===== src/rtl/avalon_mm_master.sv =====
// avalon_mm_master: single-outstanding Avalon-MM host turning a valid/ready command stream into read_n/write_n cycles.
// Defining AVM_MASTER_TIMEOUT_EN adds an abort after TIMEOUT_CYCLES consecutive waitrequest cycles.
module avalon_mm_master #(
   parameter int ADDR_W         = 32,
   parameter int DATA_W         = 32,
   parameter int READ_LATENCY   = 1,
   parameter int TIMEOUT_CYCLES = 256
) (
   input  logic              clk,
   input  logic              rst,
   input  logic              cmd_valid,
   output logic              cmd_ready,
   input  logic              cmd_write,
   input  logic [ADDR_W-1:0] cmd_addr,
   input  logic [DATA_W-1:0] cmd_wdata,
   output logic              rsp_valid,
   input  logic              rsp_ready,
   output logic [DATA_W-1:0] rsp_rdata,
   output logic              rsp_err,
   output logic [ADDR_W-1:0] address,
   output logic              read_n,
   output logic              write_n,
   output logic [DATA_W-1:0] writeData,
   input  logic              waitrequest,
   input  logic [DATA_W-1:0] readData
);

   typedef enum logic [1:0] {IDLE, ACCESS, RD_WAIT, RESP} state_t;

   state_t            state_reg, state_next;
   logic              live_reg;
   logic              write_reg;
   logic [ADDR_W-1:0] address_reg;
   logic [DATA_W-1:0] wdata_reg;
   logic [DATA_W-1:0] rdata_reg;
   logic              err_reg;
   logic [2:0]        lat_cnt_reg;
   logic              accept;
   logic              timed_out;

   assign accept    = cmd_ready && cmd_valid;
   assign address   = address_reg;
   assign writeData = wdata_reg;
   assign rsp_rdata = rdata_reg;
   assign rsp_err   = err_reg;

`ifdef AVM_MASTER_TIMEOUT_EN
   localparam int TO_W = $clog2(TIMEOUT_CYCLES + 1);
   logic [TO_W-1:0] stall_cnt_reg;

   always_ff @(posedge clk or negedge rst) begin
      if (!rst)
         stall_cnt_reg <= '0;
      else if (accept)
         stall_cnt_reg <= '0;
      else if (state_reg == ACCESS && waitrequest)
         stall_cnt_reg <= stall_cnt_reg + 1'b1;
   end

   // Abort on the edge that would record the TIMEOUT_CYCLES-th stall cycle.
   assign timed_out = (state_reg == ACCESS) && waitrequest &&
                      (stall_cnt_reg == TO_W'(TIMEOUT_CYCLES - 1));
`else
   assign timed_out = 1'b0;
`endif

   always_ff @(posedge clk or negedge rst) begin
      if (!rst)
         state_reg <= IDLE;
      else
         state_reg <= state_next;
   end

   always_comb begin
      state_next = state_reg;
      case (state_reg)
         IDLE:    if (accept) state_next = ACCESS;
         ACCESS: begin
            if (timed_out)
               state_next = RESP;
            else if (!waitrequest)
               state_next = (write_reg || READ_LATENCY == 0) ? RESP : RD_WAIT;
         end
         RD_WAIT: if (lat_cnt_reg == 3'(READ_LATENCY)) state_next = RESP;
         RESP:    if (rsp_ready) state_next = IDLE;
         default: state_next = IDLE;
      endcase
   end

   always_comb begin
      cmd_ready = 1'b0;
      rsp_valid = 1'b0;
      read_n    = 1'b1;
      write_n   = 1'b1;
      case (state_reg)
         IDLE:    cmd_ready = live_reg;
         ACCESS: begin
            read_n  = write_reg;
            write_n = !write_reg;
         end
         RESP:    rsp_valid = 1'b1;
         default: ;
      endcase
   end

   // live_reg keeps cmd_ready low until the first edge after reset release.
   always_ff @(posedge clk or negedge rst) begin
      if (!rst) begin
         live_reg    <= 1'b0;
         write_reg   <= 1'b0;
         address_reg <= '0;
         wdata_reg   <= '0;
         rdata_reg   <= '0;
         err_reg     <= 1'b0;
         lat_cnt_reg <= 3'd0;
      end else begin
         live_reg <= 1'b1;
         if (accept) begin
            write_reg   <= cmd_write;
            address_reg <= cmd_addr;
            wdata_reg   <= cmd_wdata;
         end
         if (state_reg == ACCESS)
            lat_cnt_reg <= 3'd1;
         else if (state_reg == RD_WAIT)
            lat_cnt_reg <= lat_cnt_reg + 3'd1;
         if (state_reg != RESP && state_next == RESP) begin
            err_reg   <= timed_out;
            rdata_reg <= (write_reg || timed_out) ? '0 : readData;
         end
      end
   end

endmodule


===== config.mk =====
export PLATFORM = asap7
export DESIGN_NAME = avalon_mm_master
export DESIGN_NICKNAME = d
export VERILOG_FILES = /design/src/rtl/avalon_mm_master.sv
export SDC_FILE = /design/constraint.sdc
export NUM_CORES = 1
export LEC_CHECK = 0
export BUFFER_PORTS_ARGS = -buffer_cell BUFx2_ASAP7_75t_R
export CAP_MARGIN = 20
export CORE_MARGIN = 2.5
export CORE_UTILIZATION = 50
export CORNER = WC
export CTS_BUF_LIST = BUFx8_ASAP7_75t_R
export DETAILED_ROUTE_END_ITERATION = 16
export GPL_TIMING_DRIVEN = 0
export PLACE_DENSITY = 0.81
export SETUP_SLACK_MARGIN = 10.0
export SLEW_MARGIN = 40
export SYNTH_ARGS = -nofsm -noshare
export SYNTH_HDL_FRONTEND = slang
export SYNTH_SLANG_ARGS = --single-unit

===== constraint.sdc =====
# times in ps, capacitances in fF
create_clock -name clk -period 1000 [get_ports clk]
set_input_delay 100 -clock clk [delete_from_list [all_inputs] [get_ports clk]]
set_output_delay 100 -clock clk [all_outputs]
set_load 0.5 [all_outputs]

===== asap7_excerpts/config.mk =====
# Excerpt of asap7/config.mk
# The design's config.mk overrides what is set with ?=.
export DONT_USE_CELLS          = *x1p*_ASAP7* *xp*_ASAP7*
export DONT_USE_CELLS          += SDF* ICG*
export MIN_ROUTING_LAYER       ?= M2
export MIN_CLK_ROUTING_LAYER   ?= M4
export MAX_ROUTING_LAYER       ?= M7

===== asap7_excerpts/tech.lef =====
# Excerpt of asap7/lef/asap7_tech_1x_201209.lef
LAYER M2
  TYPE ROUTING ;
  DIRECTION HORIZONTAL ;
  WIDTH 0.018 ;
  PITCH 0.045 0.036 ;
END M2
LAYER M3
  TYPE ROUTING ;
  DIRECTION VERTICAL ;
  PITCH 0.036 ;
  WIDTH 0.018 ;
END M3
LAYER M4
  TYPE ROUTING ;
  DIRECTION HORIZONTAL ;
  PITCH 0.048 ;
  WIDTH 0.024 ;
END M4
LAYER M5
  TYPE ROUTING ;
  DIRECTION VERTICAL ;
  PITCH 0.048 ;
  WIDTH 0.024 ;
END M5
LAYER M6
  TYPE ROUTING ;
  DIRECTION HORIZONTAL ;
  PITCH 0.064 ;
  WIDTH 0.032 ;
END M6
LAYER M7
  TYPE ROUTING ;
  DIRECTION VERTICAL ;
  PITCH 0.064 ;
  WIDTH 0.032 ;
  TYPE ROUTING ;
  DIRECTION VERTICAL ;
END M7
# Excerpt of asap7/lef/asap7sc7p5t_28_R_1x_220121a.lef
SITE asap7sc7p5t
  CLASS CORE ;
  SIZE 0.054 BY 0.270 ;
END asap7sc7p5t

===== asap7_excerpts/setRC.tcl =====
# Excerpt of asap7/setRC.tcl
# Resistance in kohm and capacitance in fF, per um of wire. Final timing uses extracted values instead.
set_layer_rc -layer M2 -resistance 4.62311E-02 -capacitance 1.84542E-01
set_layer_rc -layer M3 -resistance 3.63251E-02 -capacitance 1.53955E-01
set_layer_rc -layer M4 -resistance 2.03083E-02 -capacitance 1.89434E-01
set_layer_rc -layer M5 -resistance 1.93005E-02 -capacitance 1.71593E-01
set_layer_rc -layer M6 -resistance 1.18619E-02 -capacitance 1.76146E-01
set_layer_rc -layer M7 -resistance 1.25311E-02 -capacitance 1.47030E-01
set_wire_rc -signal -resistance 3.23151E-02 -capacitance 1.73323E-01
set_wire_rc -clock -resistance 5.13971E-02 -capacitance 1.44549E-01

===== asap7_excerpts/cells.lib =====
/* An excerpt, not the whole library; the values are those that the flow read. Cells: for some kinds
   of gate, the type with the most instances after synthesis (run 1). It also covers part of the
   worst setup path after layout (run 1). Some of that path's arcs have their delay table, in full.
   Further tables are examples, with their first few index points only. Units and nominal
   conditions, the same in each file, are given once. Everything else is left out. */
/* asap7/lib/NLDM/asap7sc7p5t_AO_RVT_SS_nldm_211120.lib.gz */
library (asap7sc7p5t_AO_RVT_SS_nldm_211120) {
  delay_model : table_lookup;
  capacitive_load_unit (1,ff);
  leakage_power_unit : "1pW";
  time_unit : "1ps";
  voltage_unit : "1V";
  input_threshold_pct_fall : 50;
  input_threshold_pct_rise : 50;
  nom_temperature : 100;
  nom_voltage : 0.63;
  output_threshold_pct_fall : 50;
  output_threshold_pct_rise : 50;
  slew_lower_threshold_pct_fall : 10;
  slew_lower_threshold_pct_rise : 10;
  slew_upper_threshold_pct_fall : 90;
  slew_upper_threshold_pct_rise : 90;
  operating_conditions (PVT_0P63V_100C) {
    process : 1;
    temperature : 100;
    voltage : 0.63;
  }
  cell (AO21x1_ASAP7_75t_R) {
    area : 0.08748;
    leakage_power () {
      value : 1595.57;
    }
    pin (Y) {
      direction : output;
      function : "(A1 * A2) + (B)";
    }
    pin (A1) {
      direction : input;
      capacitance : 0.514506;
    }
    pin (A2) {
      direction : input;
      capacitance : 0.528252;
    }
    pin (B) {
      direction : input;
      capacitance : 0.529141;
    }
  }
}
/* asap7/lib/NLDM/asap7sc7p5t_INVBUF_RVT_SS_nldm_220122.lib.gz */
library (asap7sc7p5t_INVBUF_RVT_SS_nldm_211120) {
  lu_table_template (delay_template_7x7_x1) {
    variable_1 : input_net_transition;
    variable_2 : total_output_net_capacitance;
  }
  cell (BUFx2_ASAP7_75t_R) {
    area : 0.0729;
    pin (Y) {
      direction : output;
      function : "A";
      timing () {
        related_pin : "A";
        timing_sense : positive_unate;
        timing_type : combinational;
        cell_fall (delay_template_7x7_x1) {
          index_1 ("5, 10, 20, 40, 80, 160, 320");
          index_2 ("1.44, 2.88, 5.76, 11.52, 23.04, 46.08, 92.16");
          values ( \
            "27.6902, 32.3373, 40.2369, 54.6986, 82.7959, 138.678, 250.223", \
            "29.3422, 33.9744, 41.8852, 56.3616, 84.4575, 140.361, 251.908", \
            "32.9584, 37.607, 45.5072, 60.0092, 88.1342, 144.035, 255.588", \
            "39.9892, 44.6455, 52.5143, 66.8659, 94.9252, 150.788, 262.339", \
            "51.0861, 56.051, 64.2226, 78.8034, 106.827, 162.144, 273.686", \
            "65.5947, 71.0918, 79.6918, 94.6481, 122.853, 178.479, 288.892", \
            "84.2326, 90.3932, 99.7744, 115.247, 143.56, 199.475, 310.949" \
          );
        }
      }
    }
    pin (A) {
      direction : input;
      capacitance : 0.5065;
    }
  }
  cell (INVx1_ASAP7_75t_R) {
    area : 0.04374;
    leakage_power () {
      value : 707.158;
    }
    pin (Y) {
      direction : output;
      function : "!A";
    }
    pin (A) {
      direction : input;
      capacitance : 0.578766;
    }
  }
}
/* asap7/lib/NLDM/asap7sc7p5t_SEQ_RVT_SS_nldm_220123.lib */
library (asap7sc7p5t_SEQ_RVT_SS_nldm_220123) {
  lu_table_template (delay_template_7x7) {
    variable_1 : input_net_transition;
    variable_2 : total_output_net_capacitance;
  }
  power_lut_template (passive_power_template_7x1) {
    variable_1 : input_transition_time;
  }
  cell (DFFASRHQNx1_ASAP7_75t_R) {
    area : 0.37908;
    leakage_power () {
      value : 4004.39;
    }
    pin (QN) {
      direction : output;
      function : "IQN";
      timing () {
        related_pin : "CLK";
        timing_sense : non_unate;
        timing_type : rising_edge;
        cell_fall (delay_template_7x7) {
          index_1 ("5, 10, 20, 40, 80, 160, 320");
          index_2 ("0.72, 1.44, 2.88, 5.76, 11.52, 23.04, 46.08");
          values ( \
            "80.3453, 89.6984, 103.894, 124.444, 157.11, 215.258, 327.35", \
            "82.1774, 91.5516, 105.75, 126.286, 158.988, 217.08, 329.112", \
            "85.879, 95.2297, 109.433, 129.978, 162.66, 220.817, 332.963", \
            "92.7843, 102.134, 116.347, 136.878, 169.595, 227.733, 339.94", \
            "103.8, 113.186, 127.4, 147.952, 180.674, 238.76, 350.848", \
            "119.48, 128.851, 143.06, 163.615, 196.357, 254.443, 366.515", \
            "141.763, 151.05, 165.217, 185.76, 218.484, 276.574, 388.898" \
          );
        }
      }
    }
    pin (CLK) {
      direction : input;
      capacitance : 0.433982;
      internal_power () {
        when : "(!D * !RESETN * !SETN * !QN)";
        rise_power (passive_power_template_7x1) {
          index_1 ("5, 10");
          values ( \
            "0.212268, 0.210696" \
          );
        }
      }
    }
    pin (D) {
      direction : input;
      capacitance : 0.527811;
    }
    pin (RESETN) {
      direction : input;
      capacitance : 0.704025;
    }
    pin (SETN) {
      direction : input;
      capacitance : 1.02641;
    }
    ff (IQN,IQNN) {
      clear : "!SETN";
      clocked_on : "CLK";
      next_state : "!D";
      preset : "!RESETN";
    }
  }
}
/* asap7/lib/NLDM/asap7sc7p5t_SIMPLE_RVT_SS_nldm_211120.lib.gz */
library (asap7sc7p5t_SIMPLE_RVT_SS_nldm_211120) {
  lu_table_template (delay_template_7x7_x1) {
    variable_1 : input_net_transition;
    variable_2 : total_output_net_capacitance;
  }
  cell (AND2x2_ASAP7_75t_R) {
    area : 0.08748;
    leakage_power () {
      value : 2258.46;
    }
    pin (Y) {
      direction : output;
      function : "(A * B)";
    }
    pin (A) {
      direction : input;
      capacitance : 0.447496;
    }
    pin (B) {
      direction : input;
      capacitance : 0.490388;
    }
  }
  cell (OR3x1_ASAP7_75t_R) {
    area : 0.08748;
    pin (Y) {
      direction : output;
      function : "(A) + (B) + (C)";
      timing () {
        related_pin : "B";
        timing_sense : positive_unate;
        timing_type : combinational;
        cell_fall (delay_template_7x7_x1) {
          index_1 ("5, 10, 20, 40, 80, 160, 320");
          index_2 ("0.72, 1.44, 2.88, 5.76, 11.52, 23.04, 46.08");
          values ( \
            "42.4077, 47.9222, 56.9502, 72.4398, 101.04, 156.972, 268.35", \
            "43.5176, 49.032, 58.0555, 73.559, 102.169, 158.074, 269.471", \
            "45.6194, 51.1394, 60.1678, 75.676, 104.29, 160.214, 271.598", \
            "49.9718, 55.5064, 64.4964, 80.0209, 108.62, 164.55, 275.939", \
            "57.4705, 63.2275, 72.5394, 88.192, 116.881, 172.776, 284.184", \
            "68.266, 74.3146, 83.9435, 100.062, 129.31, 185.488, 296.961", \
            "84.5039, 91.0734, 101.278, 117.925, 147.395, 203.894, 316.015" \
          );
        }
      }
    }
    pin (A) {
      direction : input;
      capacitance : 0.549179;
    }
    pin (B) {
      direction : input;
      capacitance : 0.510903;
    }
    pin (C) {
      direction : input;
      capacitance : 0.511424;
    }
  }
}

## The excerpt's cells in the synthesized netlist (run 1)

Cells by type:

| library cell | count | total area (um^2) |
|---|---|---|
| DFFASRHQNx1 | 103 | 39.045 |
| INVx1 | 103 | 4.505 |
| AND2x2 | 66 | 5.774 |
| AO21x1 | 64 | 5.599 |
| BUFx2 | 14 | 1.021 |
| OR3x1 | 6 | 0.525 |
| types not in the excerpt (24) | 109 | 13.880 |
| total | 465 | 70.348 |

## Cell delays on the worst setup path of the routed design (run 1)

Loads are pin plus wire capacitance. Wire resistance can move a delay away from a plain table lookup.

- Path type: flip-flop to output port
- Launch clock arrival: 77.1 ps

Arc by arc:

| library cell | timing arc | edge in and out | wire delay to the input (ps) | input transition (ps) | fanout | load (fF) | cell delay (ps) |
|---|---|---|---|---|---|---|---|
| DFFASRHQNx1 | CLK->QN | rise->fall | 0.0 | 25.8 | 8 | 5.56 | 129.9 |
| BUFx2 | A->Y | fall->fall | 1.4 | 88.0 | 10 | 5.47 | 64.5 |
| OR3x1 | B->Y | fall->fall | 0.2 | 37.7 | 1 | 0.74 | 49.6 |
| BUFx2 | A->Y | fall->fall | 0.1 | 19.0 | 1 | 1.37 | 32.3 |

- Arrival time: 355.3 ps
- Data required time: 900.0 ps
- Slack: 544.7 ps

==> results of run 1 <==
per-layer routing:
metal | GRT usage (%) | wire length, um | up-vias
M5 | 4.40 | 175 | 2
M3 | 14.1 | 798 | 465
M6 | 0 | 0 | 0
M2 | 15.6 | 611 | 2910
M1 | - | - | 2011
M4 | 6.19 | 340 | 120
M7 | 0 | 0 | -
per-stage QoR:
step,total power [mW],setup WS (ps),cells,util (%)
after floorplan,0.358,631,568,-
after global placement,0.437,590,855,67.3
after detailed placement,0.444,592,857,68.0
after CTS,0.499,543,872,69.5
after global routing,0.517,533,872,69.5
final,0.496,545,872,69.5
synthesized netlist by cell type (2+ instances only):
library cell and count:
DFFASRHQNx1 103, INVx1 103, AND2x2 66, AO21x1 64, OA211x2 33, AO22x2 30, BUFx2 14, BUFx3 9
OR3x1 6, BUFx12f 5, BUFx6f 5, AND3x1 3, AO22x1 2, NOR2x1 2, OA21x2 2, OAI21x1 2
OR2x2 2, OR4x1 2
placed cells by master (no fill, tap or decap), types with 2 or more instances in the layout:
master	instances
AO22x1	2
BUFx8	10
INVx3	2
AO22x2	30
DFFASRHQNx1	103
AND2x2	66
BUFx3	9
TIEHIx1	104
OR4x1	2
OR3x1	6
BUFx6f	5
AO21x1	64
BUFx2	214
OAI21x1	2
BUFx24	2
OA21x2	2
BUFx12f	5
NOR2x1	2
OA211x2	33
AND3x1	3
INVx1	105
INVx2	2
OR2x2	2
kinds of logic after synthesis:
group | count (synthesis) | share of synthesized area, %
flip-flops | 103 | 55.5
buffers and inverters | 138 | 12.1
AND/OR/NAND/NOR | 84 | 10.6
AO/OA/AOI/OAI | 137 | 21.4
XOR/XNOR | 1 | 0.228
other | 2 | 0.124
cell type report:
type / instances / area [um^2]
fillers: 726 / 41.7
flip-flops and latches: 103 / 39.0
multi-input cells: 222 / 22.7
repair buffers: 203 / 15.6
tie cells: 105 / 4.59
inverters: 104 / 4.58
plain buffers: 34 / 3.97
well taps: 86 / 2.51
clock buffers: 9 / 1.57
clock inverters: 6 / 0.365
worst max-delay path: stages (launching register included):
cell and delay, ps:
DFFASRHQNx1 130, BUFx2 65, OR3x1 50, BUFx2 32
where the power goes:
| group | total (mW) | internal, mW | switching, mW |
|---|---|---|---|
| logic | 0.262 | 0.149 | 0.112 |
| clock network | 0.0557 | 0.0254 | 0.0303 |
| registers | 0.178 | 0.162 | 0.0158 |
worst max-delay path by stage:
stage                     slack (ps)  cells after the start                    from                   endpoint
after floorplan                  631                      6  state_reg[1]$_DFF_PN0_  rsp_rdata[10]$_DFFE_PN0P_
after global placement           590                      1                     rst    address[13]$_DFFE_PN0P_
after detailed placement         592                      5   write_reg$_DFFE_PN0P_   rsp_rdata[2]$_DFFE_PN0P_
after CTS                        543                      3   write_reg$_DFFE_PN0P_                    write_n
after global routing             533                      3   write_reg$_DFFE_PN0P_                    write_n
final                            545                      3   write_reg$_DFFE_PN0P_                    write_n
==> impl_metrics.csv, run 1 <==
group,metric,value,unit
critical_path,ff2ff_path_depth,5,
synth,synth_cell_type_count,30,
power_and_ir_drop,vdd_drop_max,2.10,mV
run_status,status,"completed",
routing,firstDrtPassIters,4,
sta,worstMarginPinSlew,101,ps
clock_network,cts_hold_buf,0,
sta,slew_viol_final,0,
power_and_ir_drop,p_per_area,5220,nW/um^2
synth,netlist_area,70.3,um^2
critical_path,timing.rr.start,"write_reg$_DFFE_PN0P_",
run,cap_violations,0,
sta,post-route-min-period,455,ps
global_route,grt-ovfl-total,0,
clock_network,clk_pin_slew,26,ps
clock_network,postCtsSetupRepairBufs,0,
critical_path,critPathKind,"register to output pin",
clock_network,cts_buffers,9,
sta,final_hold_viol_count,0,
clock_network,cts_tree,"done",
die,coreArea,137,um^2
clock_network,root_buffer,"BUFx8",
critical_path,r2r-end,"rsp_rdata[26]$_DFFE_PN0P_",
critical_path,cp.required,900,ps
sta,fin_worst_skew,4.04,ps
global_route,grt_pass1_wl,2890,um
routing,wl_per_cell,2.21,um
die,core.rowCount,43,
die,pin_count,203,
power_and_ir_drop,power_leakage,945,nW
global_route,grt_max_degree,49,
sta,fmax,2200,MHz
die,start_util,51.5,%
routing,wirelength,1930,um
synth,synth-main-ff-cell,"DFFASRHQNx1",
synth,syn_avg_cell_area,0.151,um^2
final_layout,syn_to_final_growth,34.9,%
synth,ys_warn_count,1,
clock_network,ctsResizeCount,0,
global_route,grt_pass1_vias,5291,
global_route,grtUsageTotal,8.09,%
placed_design,place_hpwl,1570,um
synth,seq_area_frac_synth,55.5,%
final_layout,final_area,94.9,um^2
clock_network,cts_buffer_depth,2,
critical_path,critPathMaxFanout,10,
synth,postSynth.asyncResetShare,100,%
routing,route.vias.total,5508,
clock_network,h-tree-depth,3,
clock_network,cts.sinks,103,
placed_design,port_buffers,201,
placed_design,dpl_cell_area,93.0,um^2
sta,grt_setup_unrepaired,"false",
final_layout,num-nets-final,884,
synth,synth_area_leaders,"DFFASRHQNx1, AND2x2, AO21x1",
critical_path,r2r_setup_slack,588,ps
placed_design,gp_congestion,0.561,
critical_path,cp-end-kind,"output pin",
sta,setup_viol,0,
sta,tns,0,ps
routing,route.detailed.drc,0,
final_layout,drive_above_1_share,49.1,%
sta,slew_headroom,68.3,%
sta,holdWs,18.4,ps
critical_path,start_kind,"register",
die,die_h,16.9,um
critical_path,critPathArrivalTime,355,ps
sta,post-route-period-util,45.5,%
synth,yosys.area.top_type,"DFFASRHQNx1",
synth,synth_top_area_share,55.5,%
clock_network,insertion_delay,77,ps
routing,vias_per_cell,6.32,
routing,ant_nets,0,
die,die_x,16.9,um
synth,synth_cells,465,
die,fp.dieArea,284,um^2
final_layout,n_antenna_cell,0,
worst_hold_path,hold_path.class,"input pin to async pin",
synth,ys_ff_latch,103,
routing,drtIter0Drc,150,
No activity file was read; power rests on OpenSTA's default activity.
==> inputs of run 2 (changes only) <==
==> constraint.sdc (replaced) <==
# times in ps, capacitances in fF
create_clock -name clk -period 435 [get_ports clk]
set_input_delay 43.5 -clock clk [delete_from_list [all_inputs] [get_ports clk]]
set_output_delay 43.5 -clock clk [all_outputs]
set_load 0.5 [all_outputs]
==> impl_metrics.csv, run 2 (synthesis results as in run 1) <==
group,metric,value,unit
final_layout,n_antenna_cell,0,
sta,fin_worst_skew,4.23,ps
die,start_util,51.5,%
die,coreArea,137,um^2
worst_hold_path,hold_path.class,"input pin to async pin",
run_status,status,"completed",
placed_design,gp_congestion,0.561,
final_layout,final_util,73.0,%
final_layout,final_cell_mix,"BUFx2, INVx1, TIEHIx1, DFFASRHQNx1, AND2x2",
sta,post-route-period-util,94.2,%
routing,wirelength,2050,um
critical_path,critPathMaxFanout,10,
final_layout,final_area,99.8,um^2
final_layout,layoutNonFillerInstCount,937,
sta,slew_headroom,69.1,%
die,die_x,16.9,um
clock_network,h-tree-depth,3,
global_route,grt-ovfl-total,0,
placed_design,placed_cells,857,
routing,dr_wl_m4,365,um
run,cap_violations,0,
routing,drt-m2-wl,617,um
clock_network,cts_buffer_depth,2,
power_and_ir_drop,power_leakage,1010,nW
routing,wl_per_cell,2.19,um
power_and_ir_drop,vdd_drop_max,5.15,mV
critical_path,crit_start,"write_reg$_DFFE_PN0P_",
die,die_h,16.9,um
clock_network,cts_tree,"done",
final_layout,drive_above_1_share,53.1,%
sta,setup_viol,0,
routing,route.vias.total,5821,
sta,slew_viol_final,0,
critical_path,start_kind,"register",
die,core.rowCount,43,
sta,worstMarginPinSlew,98.8,ps
sta,post-route-min-period,410,ps
critical_path,cp.required,506,ps
die,pin_count,203,
placed_design,place_hpwl,1570,um
routing,ant_nets,0,
critical_path,timing.rr.start,"write_reg$_DFFE_PN0P_",
global_route,grt_max_degree,49,
global_route,grt_pass1_vias,5685,
power_and_ir_drop,p_per_area,11600,nW/um^2
routing,route.detailed.drc,0,
critical_path,cp-end-kind,"register",
clock_network,cts_buffers,9,
sta,tns,0,ps
sta,holdWs,14.7,ps
sta,final_hold_viol_count,0,
final_layout,layout_commonest_cell,"BUFx2",
routing,firstDrtPassIters,4,
final_layout,syn_to_final_growth,41.9,%
clock_network,insertion_delay,78,ps
sta,fmax,2440,MHz
clock_network,root_buffer,"BUFx8",
routing,wl_m3,891,um
final_layout,num-nets-final,949,
clock_network,cts.sinks,103,
die,fp.dieArea,284,um^2
clock_network,clk_pin_slew,26,ps
critical_path,critPathKind,"register to register",
clock_network,postCtsSetupRepairBufs,0,
sta,grt_setup_unrepaired,"false",
routing,vias_per_cell,6.21,
global_route,grtUsageTotal,8.67,%
placed_design,port_buffers,201,
final_layout,num-fill-cells,664,
placed_design,dpl_cell_area,93.0,um^2
routing,drtIter0Drc,148,
critical_path,critPathArrivalTime,481,ps
global_route,grt_pass1_wl,3100,um
run 2: report_power, final:
group / switching [mW] / total (mW) / leakage (nW) / internal [mW]
sequential: 0.0365 / 0.410 / 234 / 0.373
combinational: 0.265 / 0.615 / 739 / 0.349
clock: 0.0697 / 0.128 / 34.3 / 0.0584
run 2: worst paths after layout:
path / slack, ps / cells after the start / to
worst max-delay path: 25 / 5 / rsp_rdata[9]$_DFFE_PN0P_
worst min-delay path: 15 / 3 / writeData[2]$_DFFE_PN0P_
worst max register to register: 25 / 5 / rsp_rdata[9]$_DFFE_PN0P_
worst min register to register: 103 / 2 / rsp_rdata[6]$_DFFE_PN0P_
max in group asynchronous: 327 / 4 / address[12]$_DFFE_PN0P_
min in group clk: 17 / 3 / state_reg[1]$_DFF_PN0_
run 2: layout make-up:
type,count,area [um^2],share of cell area [%]
Tap cell,86,2.51,2.51
Clock buffer,9,1.57,1.58
Tie cell,105,4.59,4.60
Clock inverter,6,0.365,0.365
Inverter,104,4.58,4.59
Timing Repair Buffer,268,20.4,20.4
Sequential cell,103,39.0,39.1
Buffer,34,3.97,3.97
Multi-Input combinational cell,222,22.8,22.8
run 2: worst max-delay path, cell delays in order (launching register included):
cell	delay, ps
DFFASRHQNx1	128
AND2x2	50
AO221x1	59
AO32x2	79
BUFx6f	40
AO22x2	41
run 2: metal layers:
| layer | global-route usage, % | part of all wire (%) | vias up |
|---|---|---|---|
| M2 | 16.5 | 30 | 3021 |
| M7 | 0 | 0 | - |
| M4 | 5.87 | 18 | 125 |
| M1 | - | - | 2140 |
| M6 | 0 | 0 | 0 |
| M3 | 16.1 | 43 | 535 |
| M5 | 4.56 | 8.4 | 0 |
run 2: metrics by stage:
| step | worst slack [ps] | total power [mW] |
|---|---|---|
| 6_report | 25.2 | 1.15 |
| 5_1_grt | 14.2 | 1.20 |
| 4_1_cts | 21.6 | 1.16 |
| 3_5_place_dp | 27.3 | 1.02 |
| 3_3_place_gp | 28.7 | 1.00 |
| 2_1_floorplan | 66.1 | 0.822 |
run 2: what timing repair did:
action / in CTS / in global routing
hold buffers: 65 / 0
hold endpoints to repair: 76 / 0
resized for setup: 0 / 1
setup endpoints to repair: 0 / 4
==> inputs of run 3 (changes only) <==
--- a/config.mk
+++ b/config.mk
@@ -7,13 +7,15 @@
 export LEC_CHECK = 0
 export BUFFER_PORTS_ARGS = -buffer_cell BUFx2_ASAP7_75t_R
 export CAP_MARGIN = 20
+export CELL_PAD_IN_SITES_DETAIL_PLACEMENT = 0
+export CELL_PAD_IN_SITES_GLOBAL_PLACEMENT = 2
 export CORE_MARGIN = 2.5
-export CORE_UTILIZATION = 50
+export CORE_UTILIZATION = 33
 export CORNER = WC
 export CTS_BUF_LIST = BUFx8_ASAP7_75t_R
 export DETAILED_ROUTE_END_ITERATION = 16
 export GPL_TIMING_DRIVEN = 0
-export PLACE_DENSITY = 0.81
+export PLACE_DENSITY_LB_ADDON = 0.1
 export SETUP_SLACK_MARGIN = 10.0
 export SLEW_MARGIN = 40
 export SYNTH_ARGS = -nofsm -noshare
==> impl_metrics.csv, run 3 (synthesis results as in run 1) <==
group,metric,value,unit
run_status,status,"completed",
final_layout,final_cell_mix,"BUFx2, INVx1, TIEHIx1, DFFASRHQNx1, AND2x2",
sta,final_hold_viol_count,0,
clock_network,clk_pin_slew,28,ps
sta,fmax,2450,MHz
clock_network,ctsResizeCount,0,
critical_path,slowest_stage,"DFFASRHQNx1",
routing,wl_per_cell,2.14,um
worst_hold_path,hold_path.class,"input pin to async pin",
sta,fin_ws,27.1,ps
placed_design,place_hpwl,1610,um
sta,fin_worst_skew,4.16,ps
critical_path,slowest_delay,100,ps
clock_network,root_buffer,"BUFx8",
die,pin_count,203,
routing,ant_nets,0,
run,cap_violations,0,
critical_path,critPathKind,"register to register",
die,die_x,19.6,um
clock_network,cts_buffer_depth,2,
placed_design,dpl_cell_area,93.6,um^2
placed_design,pre_cts_slack,23.2,ps
die,coreArea,208,um^2
die,die_h,19.6,um
placed_design,port_buffers,201,
global_route,grtUsageTotal,6.37,%
placed_design,gp_congestion,0.522,
die,start_util,33.8,%
critical_path,cp-end-kind,"register",
routing,drtIter0Drc,162,
sta,post-route-min-period,408,ps
final_layout,syn_to_final_growth,42.7,%
final_layout,layout_commonest_cell,"BUFx2",
final_layout,n_antenna_cell,0,
routing,wirelength,2050,um
clock_network,cts.sinks,103,
sta,worstMarginPinSlew,114,ps
power_and_ir_drop,vdd_drop_max,2.54,mV
critical_path,cp.required,485,ps
global_route,grt_pass1_wl,3060,um
clock_network,cts_tree,"done",
final_layout,num-nets-final,950,
routing,firstDrtPassIters,4,
critical_path,start_kind,"register",
sta,setup_viol,0,
global_route,grt_max_degree,45,
routing,route.detailed.drc,0,
routing,route.vias.total,5633,
sta,grt_setup_unrepaired,"false",
die,fp.dieArea,384,um^2
clock_network,insertion_delay,78,ps
final_layout,final_util,48.3,%
sta,tns,0,ps
critical_path,critPathMaxFanout,10,
sta,slew_headroom,64.5,%
power_and_ir_drop,p_per_area,11400,nW/um^2
clock_network,cts_buffers,9,
die,core.rowCount,53,
routing,vias_per_cell,5.89,
clock_network,h-tree-depth,3,
power_and_ir_drop,power_leakage,1010,nW
final_layout,final_area,100,um^2
global_route,grt-ovfl-total,0,
final_layout,drive_above_1_share,53.1,%
critical_path,critPathArrivalTime,458,ps
critical_path,crit_chain,"INVx1, OR4x1, NAND3x1, BUFx3, AO22x2",
sta,slew_viol_final,0,
global_route,grt_pass1_vias,5353,
sta,post-route-period-util,93.8,%
run 3: final timing paths:
path / startpoint / endpoint / slack (ps) / cells past startpoint
max: state_reg[0]$_DFF_PN0_ / rsp_rdata[7]$_DFFE_PN0P_ / 27 / 5
min: rst / writeData[24]$_DFFE_PN0P_ / 17 / 3
max reg2reg: state_reg[0]$_DFF_PN0_ / rsp_rdata[7]$_DFFE_PN0P_ / 27 / 5
min reg2reg: rsp_rdata[9]$_DFFE_PN0P_ / rsp_rdata[9]$_DFFE_PN0P_ / 102 / 2
max in group asynchronous: rst / writeData[31]$_DFFE_PN0P_ / 365 / 3
min in group clk: rsp_ready / state_reg[1]$_DFF_PN0_ / 17 / 3
run 3: stage by stage:
step                total power, mW  instances  hold WS [ps]
global route                   1.20        957          13.3
CTS                            1.16        956          13.7
global placement               1.01        875          79.9
floorplan                     0.822        568          15.3
finish                         1.15        957          16.6
detailed placement             1.02        877          49.2
run 3: timing repair:
item                                   4_1_cts  5_1_grt
setup buffers                                0        1
setup endpoints to repair                    0       29
hold buffers                                65        0
endpoints found under the hold margin       79        0
run 3: per-layer routing:
metal	wire length [um]	vias up	GRT usage [%]	share of wire (%)
M2	698	2983	12.1	34
M4	287	131	4.66	14
M6	0	0	0	0
M1	-	2142	-	-
M7	0	-	0	0
M3	876	377	11.3	43
M5	184	0	3.69	9.0
run 3: where the power goes:
part | total, mW | leakage [nW] | internal (mW) | switching [mW]
logic | 0.610 | 741 | 0.351 | 0.258
clock network | 0.130 | 34.3 | 0.0584 | 0.0716
registers | 0.406 | 234 | 0.373 | 0.0331
run 3: cell type report:
class	count	area, um^2
Fill cell	1152	107
Sequential cell	103	39.0
Multi-Input combinational cell	222	22.7
Timing Repair Buffer	269	20.5
Tie cell	105	4.59
Inverter	104	4.58
Buffer	34	3.97
Tap cell	106	3.09
Clock buffer	9	1.57
Clock inverter	5	0.335
run 3: critical path, delay by kind of cell, from the launching register on:
| kind | cells | cell delay, ps |
|---|---|---|
| compound gates | 1 | 41 |
| buf+inv | 2 | 95 |
| flops | 1 | 100 |
| simple gates | 2 | 141 |
